## config.mk

```make
export PLATFORM = ihp-sg13g2
export DESIGN_NAME = led_pattern_gen
export DESIGN_NICKNAME = d
export VERILOG_FILES = /design/src/rtl/led_pattern_pkg.sv /design/src/rtl/led_pattern_gen_tick_prescaler.sv /design/src/rtl/led_pattern_gen.sv
export SDC_FILE = /design/constraint.sdc
export NUM_CORES = 1
export LEC_CHECK = 0
export ABC_AREA = 1
export BUFFER_PORTS_ARGS = -buffer_cell sg13g2_buf_1
export CAP_MARGIN = 20
export CELL_PAD_IN_SITES_DETAIL_PLACEMENT = 1
export CELL_PAD_IN_SITES_GLOBAL_PLACEMENT = 1
export CORE_MARGIN = 20
export CORE_UTILIZATION = 39
export DETAILED_ROUTE_END_ITERATION = 8
export GPL_TIMING_DRIVEN = 0
export HOLD_SLACK_MARGIN = 0.03
export PLACE_DENSITY = 0.66
export REMOVE_ABC_BUFFERS = 1
export SYNTH_ARGS = -nofsm -noshare
export SYNTH_HDL_FRONTEND = slang
export SYNTH_SLANG_ARGS = --single-unit
export TNS_END_PERCENT = 100
```

## constraint.sdc

```tcl
create_clock -name clk -period 2.1 [get_ports clk]
set_clock_uncertainty 0.05 [all_clocks]
set_input_delay 0.315 -clock clk [delete_from_list [all_inputs] [get_ports clk]]
set_output_delay 0.315 -clock clk [all_outputs]
set_load 0.005 [all_outputs]
```

## src/rtl/led_pattern_pkg.sv

```systemverilog
// Shared types for the LED pattern engine: the mode encoding and its
// wrap-around successor.
package led_pattern_pkg;

    typedef enum logic [1:0] {
        MODE_BINARY  = 2'd0,
        MODE_CHASE   = 2'd1,
        MODE_BREATHE = 2'd2,
        MODE_BLINK   = 2'd3
    } mode_t;

    // Mode order used by the mode_next button; BLINK wraps back to BINARY.
    function automatic mode_t next_mode(input mode_t m);
        case (m)
            MODE_BINARY:  next_mode = MODE_CHASE;
            MODE_CHASE:   next_mode = MODE_BREATHE;
            MODE_BREATHE: next_mode = MODE_BLINK;
            default:      next_mode = MODE_BINARY;
        endcase
    endfunction

endpackage

```

## src/rtl/led_pattern_gen_tick_prescaler.sv

```systemverilog
// Free-running divide-by-DIV prescaler. tick is high for one clk every DIV
// clks, in the cycle where the count sits at DIV-1. clr restarts the count
// so the next tick lands DIV-1 cycles after the clearing edge.
module tick_prescaler #(
    parameter int DIV = 1_200_000
) (
    input  logic clk,
    input  logic rst,
    input  logic clr,
    output logic tick
);

    localparam int            W    = (DIV > 1) ? $clog2(DIV) : 1;
    localparam logic [W-1:0]  LAST = W'(DIV - 1);

    logic [W-1:0] presc;

    // Count 0..DIV-1 and wrap; a clear request overrides the count.
    // NOTE: sequential state uses non-blocking assignments so every register
    // samples the pre-edge values and simulation matches the synthesized flops.
    always_ff @(posedge clk or posedge rst) begin
        if (rst) begin
            presc <= '0;
        end else if (clr || presc == LAST) begin
            presc <= '0;
        end else begin
            presc <= presc + 1'b1;
        end
    end

    assign tick = (presc == LAST);

endmodule

```

## src/rtl/led_pattern_gen.sv

```systemverilog
// Four-mode LED pattern engine: binary count, bouncing chase, PWM breathe and
// blink. Pattern state advances on each prescaler tick; mode_next cycles the
// mode, clears the pattern state and restarts the prescaler. led is a
// registered function of the current mode and state.
module led_pattern_gen
    import led_pattern_pkg::*;
#(
    parameter int N_LEDS    = 5,
    parameter int TICK_DIV  = 1_200_000,
    parameter int PWM_BITS  = 8,
    parameter int DUTY_STEP = 16
) (
    input  logic              clk,
    input  logic              rst,
    input  logic              mode_next,
    output logic [1:0]        mode,
    output logic              tick,
    output logic [N_LEDS-1:0] led
);

    localparam int                   POS_W    = $clog2(N_LEDS);
    localparam logic [POS_W-1:0]     POS_LAST = POS_W'(N_LEDS - 1);
    localparam logic [PWM_BITS-1:0]  DUTY_MAX = '1;
    localparam logic [PWM_BITS-1:0]  DUTY_INC = PWM_BITS'(DUTY_STEP);
    localparam logic [PWM_BITS-1:0]  DUTY_TOP = DUTY_MAX - DUTY_INC;
    localparam logic [N_LEDS-1:0]    LED_ONE  = N_LEDS'(1);

    mode_t               mode_q;
    logic [N_LEDS-1:0]   step;
    logic [POS_W-1:0]    pos;
    logic                chase_up;
    logic [PWM_BITS-1:0] duty;
    logic                breathe_up;
    logic [PWM_BITS-1:0] pwm_cnt;
    logic                phase;
    logic [N_LEDS-1:0]   led_next;

    tick_prescaler #(
        .DIV (TICK_DIV)
    ) u_prescaler (
        .clk  (clk),
        .rst  (rst),
        .clr  (mode_next),
        .tick (tick)
    );

    // PWM counter free-runs; a mode change deliberately leaves it alone.
    always_ff @(posedge clk or posedge rst) begin
        if (rst) begin
            pwm_cnt <= '0;
        end else begin
            pwm_cnt <= pwm_cnt + 1'b1;
        end
    end

    // Mode and pattern sequencer; mode_next wins over a coincident tick.
    always_ff @(posedge clk or posedge rst) begin
        if (rst) begin
            mode_q     <= MODE_BINARY;
            step       <= '0;
            pos        <= '0;
            chase_up   <= 1'b1;
            duty       <= '0;
            breathe_up <= 1'b1;
            phase      <= 1'b0;
        end else if (mode_next) begin
            mode_q     <= next_mode(mode_q);
            step       <= '0;
            pos        <= '0;
            chase_up   <= 1'b1;
            duty       <= '0;
            breathe_up <= 1'b1;
            phase      <= 1'b0;
        end else if (tick) begin
            case (mode_q)
                MODE_BINARY: begin
                    step <= step + 1'b1;
                end
                MODE_CHASE: begin
                    if (chase_up) begin
                        if (pos == POS_LAST) begin
                            chase_up <= 1'b0;
                            pos      <= POS_LAST - 1'b1;
                        end else begin
                            pos <= pos + 1'b1;
                        end
                    end else begin
                        if (pos == '0) begin
                            chase_up <= 1'b1;
                            pos      <= POS_W'(1);
                        end else begin
                            pos <= pos - 1'b1;
                        end
                    end
                end
                MODE_BREATHE: begin
                    if (breathe_up) begin
                        if (duty > DUTY_TOP) begin
                            duty       <= DUTY_MAX;
                            breathe_up <= 1'b0;
                        end else begin
                            duty <= duty + DUTY_INC;
                        end
                    end else begin
                        if (duty < DUTY_INC) begin
                            duty       <= '0;
                            breathe_up <= 1'b1;
                        end else begin
                            duty <= duty - DUTY_INC;
                        end
                    end
                end
                default: begin
                    phase <= ~phase;
                end
            endcase
        end
    end

    // Pattern decode from the current mode and state.
    // NOTE: led_next gets a default before the case so no path leaves it
    // unassigned, which would otherwise infer a latch.
    always_comb begin
        led_next = '0;
        case (mode_q)
            MODE_BINARY:  led_next = step;
            MODE_CHASE:   led_next = LED_ONE << pos;
            MODE_BREATHE: led_next = (pwm_cnt < duty) ? '1 : '0;
            default:      led_next = {N_LEDS{phase}};
        endcase
    end

    // Output register: led follows the state one clk later, glitch-free.
    always_ff @(posedge clk or posedge rst) begin
        if (rst) begin
            led <= '0;
        end else begin
            led <= led_next;
        end
    end

    assign mode = mode_q;

endmodule

```

Yosys cells after proc, flatten, opt, wreduce, memory -nomap -nowiden
Index checks and enable logic that the tools add are counted.

storage, ports and cells
  register bits = 55
  bits in latches = 0
  bits in writable memories = 0
  bits in read-only memories = 0
  input port bits = 3
  output and inout bits = 8
  word-level logic and storage cells = 73
  memories kept = 0

operators by class
  add/subtract/negate cells = 7
  multiply operators = 0
  div/mod/pow operators = 0
  magnitude comparators = 3
  eq/ne operators = 5
  shifts and indexed selects = 1
  mux-type cells = 34
  bitwise operators = 1
  reductions and logical operators = 12

operators by type and width
  kind                                                                          number
  8-bit 2-to-1 mux                                                              6
  21-bit by 1-bit adder with 21-bit output, second input constant               1
  21-bit == test, second input constant                                         1
  21-bit 2-to-1 mux                                                             1
  5-bit 2-to-1 mux                                                              4
  3-bit 2-to-1 mux                                                              6
  1-bit 2-to-1 mux                                                              15
  5-bit one-hot mux with 3 select lines                                         1
  8-bit by 1-bit adder with 8-bit output, second input constant                 1
  8-bit by 5-bit adder with 8-bit output, second input constant                 1
  8-bit > comparator, second input constant                                     1
  8-bit by 5-bit less-than comparator with 1-bit output, second input constant  1
  8-bit less-than comparator                                                    1
  2-bit AND reduction                                                           4
  2-bit nonzero test                                                            4
  8-bit by 5-bit subtractor with 8-bit output, second input constant            1
  2-bit one-hot mux with 3 select lines                                         1
  5-bit by 1-bit adder with 5-bit output, second input constant                 1
  1-bit by 3-bit << shifter with 5-bit output, first input constant             1
  3-bit by 1-bit adder with 3-bit output, second input constant                 1
  3-bit == test, second input constant                                          1
  3-bit zero test                                                               1
  3-bit OR reduction                                                            1
  3-bit by 1-bit subtractor with 3-bit output, second input constant            1
  6 further kinds                                                               6

Depth between registers and ports, before layout
  word-level depth = 6
  mapped depth = 11
  gate-level depth less buffers = 11

By module
Synthesis repeated with hierarchy kept, for this count alone.

unflattened totals
  cell total of the unflattened synthesis = 280
  area total of the unflattened synthesis = 4519.4 um2

by module, submodules not included
  module           instances  cells each  area an instance (um2)  seq. area each (um2)
  led_pattern_gen  1          171         2743.1                  1518.7
  tick_prescaler   1          109         1776.3                  1028.8

Worst setup path before layout
OpenSTA, ideal clock, no wires.

  path type = reg-to-reg
  start = register u_prescaler.presc[0]
  end = register u_prescaler.presc[20]
  library setup time = 0.120 ns
  arrival = 1.225 ns
  data required time = 1.930 ns
  path slack = 0.705 ns
  cell stages (with the launch flop) = 10
  path buffers = 0
  clock period less this slack = 1.395 ns
  path through = dfrbpq_1 nand2_2 nor3_2 nand4_1 nor3_2 nand4_1 nor3_2 nand2_2 nand2b_2 nor2b_2

between the ends
  cells in the longest elaborated chain, start to end = 3
  elaborated cells between the ends (all ways) = 4
  those cells by class = add/sub (1); eq/ne (1); mux (1); reduce/logical (1)

ends and longest elaborated chain
  what                                                                              line                                  RTL
  start: declaration                                                                led_pattern_gen_tick_prescaler.sv:16  logic [W-1:0] presc;
  start signal: assignment                                                          led_pattern_gen_tick_prescaler.sv:27  presc <= presc + 1'b1;
  branches (longest 2 deep; another with 21-bit by 1-bit adder with 21-bit output)  n/a
  21-bit 2-to-1 mux *                                                               led_pattern_gen_tick_prescaler.sv:24  end else if (clr || presc == LAST) begin

Mark *: on every way between the ends.
A chain may end at the register's enable or synchronous reset.

Worst setup path after layout
  start = register u_prescaler.presc[0]
  end = register step[3]

between the ends
  cells in the longest elaborated chain, start to end = 3

ends and longest elaborated chain
  what                                  line                                  RTL
  21-bit == test                        led_pattern_gen_tick_prescaler.sv:31  assign tick = (presc == LAST);
  2-bit nonzero test (no source line)   n/a
  2-bit AND reduction (no source line)  n/a
  end signal: assignment                led_pattern_gen.sv:77                 step <= step + 1'b1;
  end: declaration                      led_pattern_gen.sv:29                 logic [N_LEDS-1:0] step;

Every way passes these cells.

==> impl_metrics.toml <==
[detailed_routing]
num_vias = 1951
metal2Wirelength_um = 4030
wl_metal3_um = 3200
routed_via_density = 6.04
drt-initial-drc-count = 86
drt.antenna.violating_nets = 0
wl_metal4_um = 74
firstDrtPassIters = 4
drc = 0
routed_wl_um = 7310
routedWlPerCell_um = 22.6

[power]
peakVddDrop_v = 0.00301
p_leak_nw = 371
power.density_nw_per_um2 = 412
power.total_mw = 1.99

[synthesis]
synth_area_per_cell_um2 = 15.8
syn_area_um2 = 4540
synthCells = 288
ys.warnings.count = 1
synth-seq-cells = 52
synth.distinct_cells = 27
ys.flop_type = "dfrbpq_1"
seq_area_frac_synth_pct = 56.2

[clocking]
clk_latency_ns = 0.24
hold_buffers = 0
cts_resized = 0
root_buffer = "buf_4"
clk_path_buf_depth = 2
clkSlewWorstSetupHoldPaths_ns = 0.05
cts_setup_buffers = 0
cts_tree = "built"
numClockSinks = 52
h-tree-depth = 3
numCtsBuffers = 9

[setup_path]
crit_chain = "nand2_2, nor3_2, nand4_1, inv_2, nand2_2, o21ai_1, nand2_2, nor2b_2, nand2_2, nor2_2, nor3_2"
cp-start-kind = "register"
cp_slowest_cell = "o21ai_1"
max_stage_delay_ns = 0.28
critical_path_required_ns = 2.17
end_kind = "register"
crit_fanout = 5
crit_top_cell = "nand2_2"
worstSetupPathType = "reg2reg"
cp.arrival_ns = 1.76
regToRegSetupSlack_ns = 0.42
reg2reg_depth = 11

[placed_design]
post-place-ws_ns = 0.402
detailedPlacementHpwl_um = 5600
dpl.cell_count = 310
place.gp.congestion = 0.456
portBuffers = 10
placed_cell_area_um2 = 4690

[global_route]
track_usage_pct = 4.98
grt_overflow = 0
grt_pass1_vias = 2108
grt_max_degree = 9
grt_pass1_wl_um = 12500
antenna_found_initial = 0

[floorplan]
num_io_pins = 11
initial_core_util_pct = 41.3
core-area_um2 = 11000
taps = 0
fp.dieW_um = 148
die_h_um = 148
row_count = 27
die_area_um2 = 21900

[sta]
finalSetupViolCount = 0
min_period_ns = 1.68
period_share_pct = 80.2
maxSlewViolCount = 0
drv_fanout = 0
worst_slack_ns = 0.416
hold_viol = 0
fmax_mhz = 594
whs_ns = 0.237
relSlewSlack_pct = 88.6
tns_ns = 0
rsz0062_at_grt = "no"
worstMarginPinSlew_ns = 0.285

[run_status]
outcome = "completed"

[cells_and_area]
filler_cell_count = 771
antenna_cells = 0
drive_gt1_share_pct = 7.43
fin_util_pct = 44.1
nets = 324
area.growth.synth_to_final_pct = 6.80
final_cell_mix = "dfrbpq_1, inv_1, nor2_1"
final_common_cell = "dfrbpq_1"
fin_area_um2 = 4840
fin_cells = 323

[worst_hold_path]
min_path_type = "reg2reg"
hold_depth = 1

[run]
maxCapViolCount = 0
-- kinds of logic (layout without fill, tap and decap cells) --
group,Yosys count,count (layout),synth area share (%)
flops,52,52,56.2
simple gates,136,136,25.7
compound gates,47,47,9.95
xor+xnor,8,8,2.56
buf+inv,45,80,5.64
-- final cells by class --
type / count / area [um^2] / share of cell area (%)
Sequential cell: 52 / 2550 / 52.6
Multi-Input combinational cell: 191 / 1730 / 35.8
Inverter: 42 / 230 / 4.76
Timing Repair Buffer: 25 / 181 / 3.75
Clock buffer: 9 / 131 / 2.70
Clock inverter: 4 / 21.8 / 0.449
-- layer usage --
metal / vias up / track usage (%) / share of wire [%]
Metal4: 0 / 0 / 1.0
Metal3: 18 / 7.87 / 44
Metal2: 884 / 12.6 / 55
Metal5: - / 0 / 0
Metal1: 1049 / - / -
-- worst paths after layout --
kind / from / to
worst max-delay path: u_prescaler.presc[0] / step[3]
worst min-delay path: pwm_cnt[3] / pwm_cnt[3]
worst max register to register: u_prescaler.presc[0] / step[3]
worst min register to register: pwm_cnt[3] / pwm_cnt[3]
max in group asynchronous: rst / breathe_up
min in group asynchronous: rst / pwm_cnt[6]
-- flip-flops by register name, indices dropped and copies added (netlist names) --
name / count
phase: 1
duty: 5
breathe_up: 1
led: 5
step: 5
u_prescaler.presc: 21
pwm_cnt: 8
mode: 2
chase_up: 1
pos: 3
-- report_power, final --
part	internal (mW)	total (mW)	switching (mW)
combinational	0.0584	0.173	0.115
clock	0.164	0.384	0.220
sequential	1.41	1.44	0.0321
-- worst max-delay path: cells and delay by family (launching register included) --
kind,cells,cell delay (ns)
flip-flops,1,0.21
AND/OR/NAND/NOR,9,0.94
buffers and inverters,1,0.08
AO/OA/AOI/OAI,1,0.28
-- synthesized netlist by cell type (2+ instances only) --
master	number	share of area (%)
nand4_1	4	0.96
nand2b_1	3	0.60
nand2_1	28	4.5
nor2b_1	6	1.2
nor2b_2	2	0.56
and2_1	3	0.60
nand3_1	11	2.2
buf_2	2	0.40
a22oi_1	9	2.2
o21ai_1	23	4.6
nor2_1	45	7.2
xor2_1	3	0.96
dfrbpq_1	52	56
nand2_2	5	1.2
nor3_1	20	4.0
inv_1	41	4.9
a21oi_1	13	2.6
nor3_2	4	1.4
xnor2_1	5	1.6
nor2_2	2	0.48
Power figures use the tool's default switching activity.
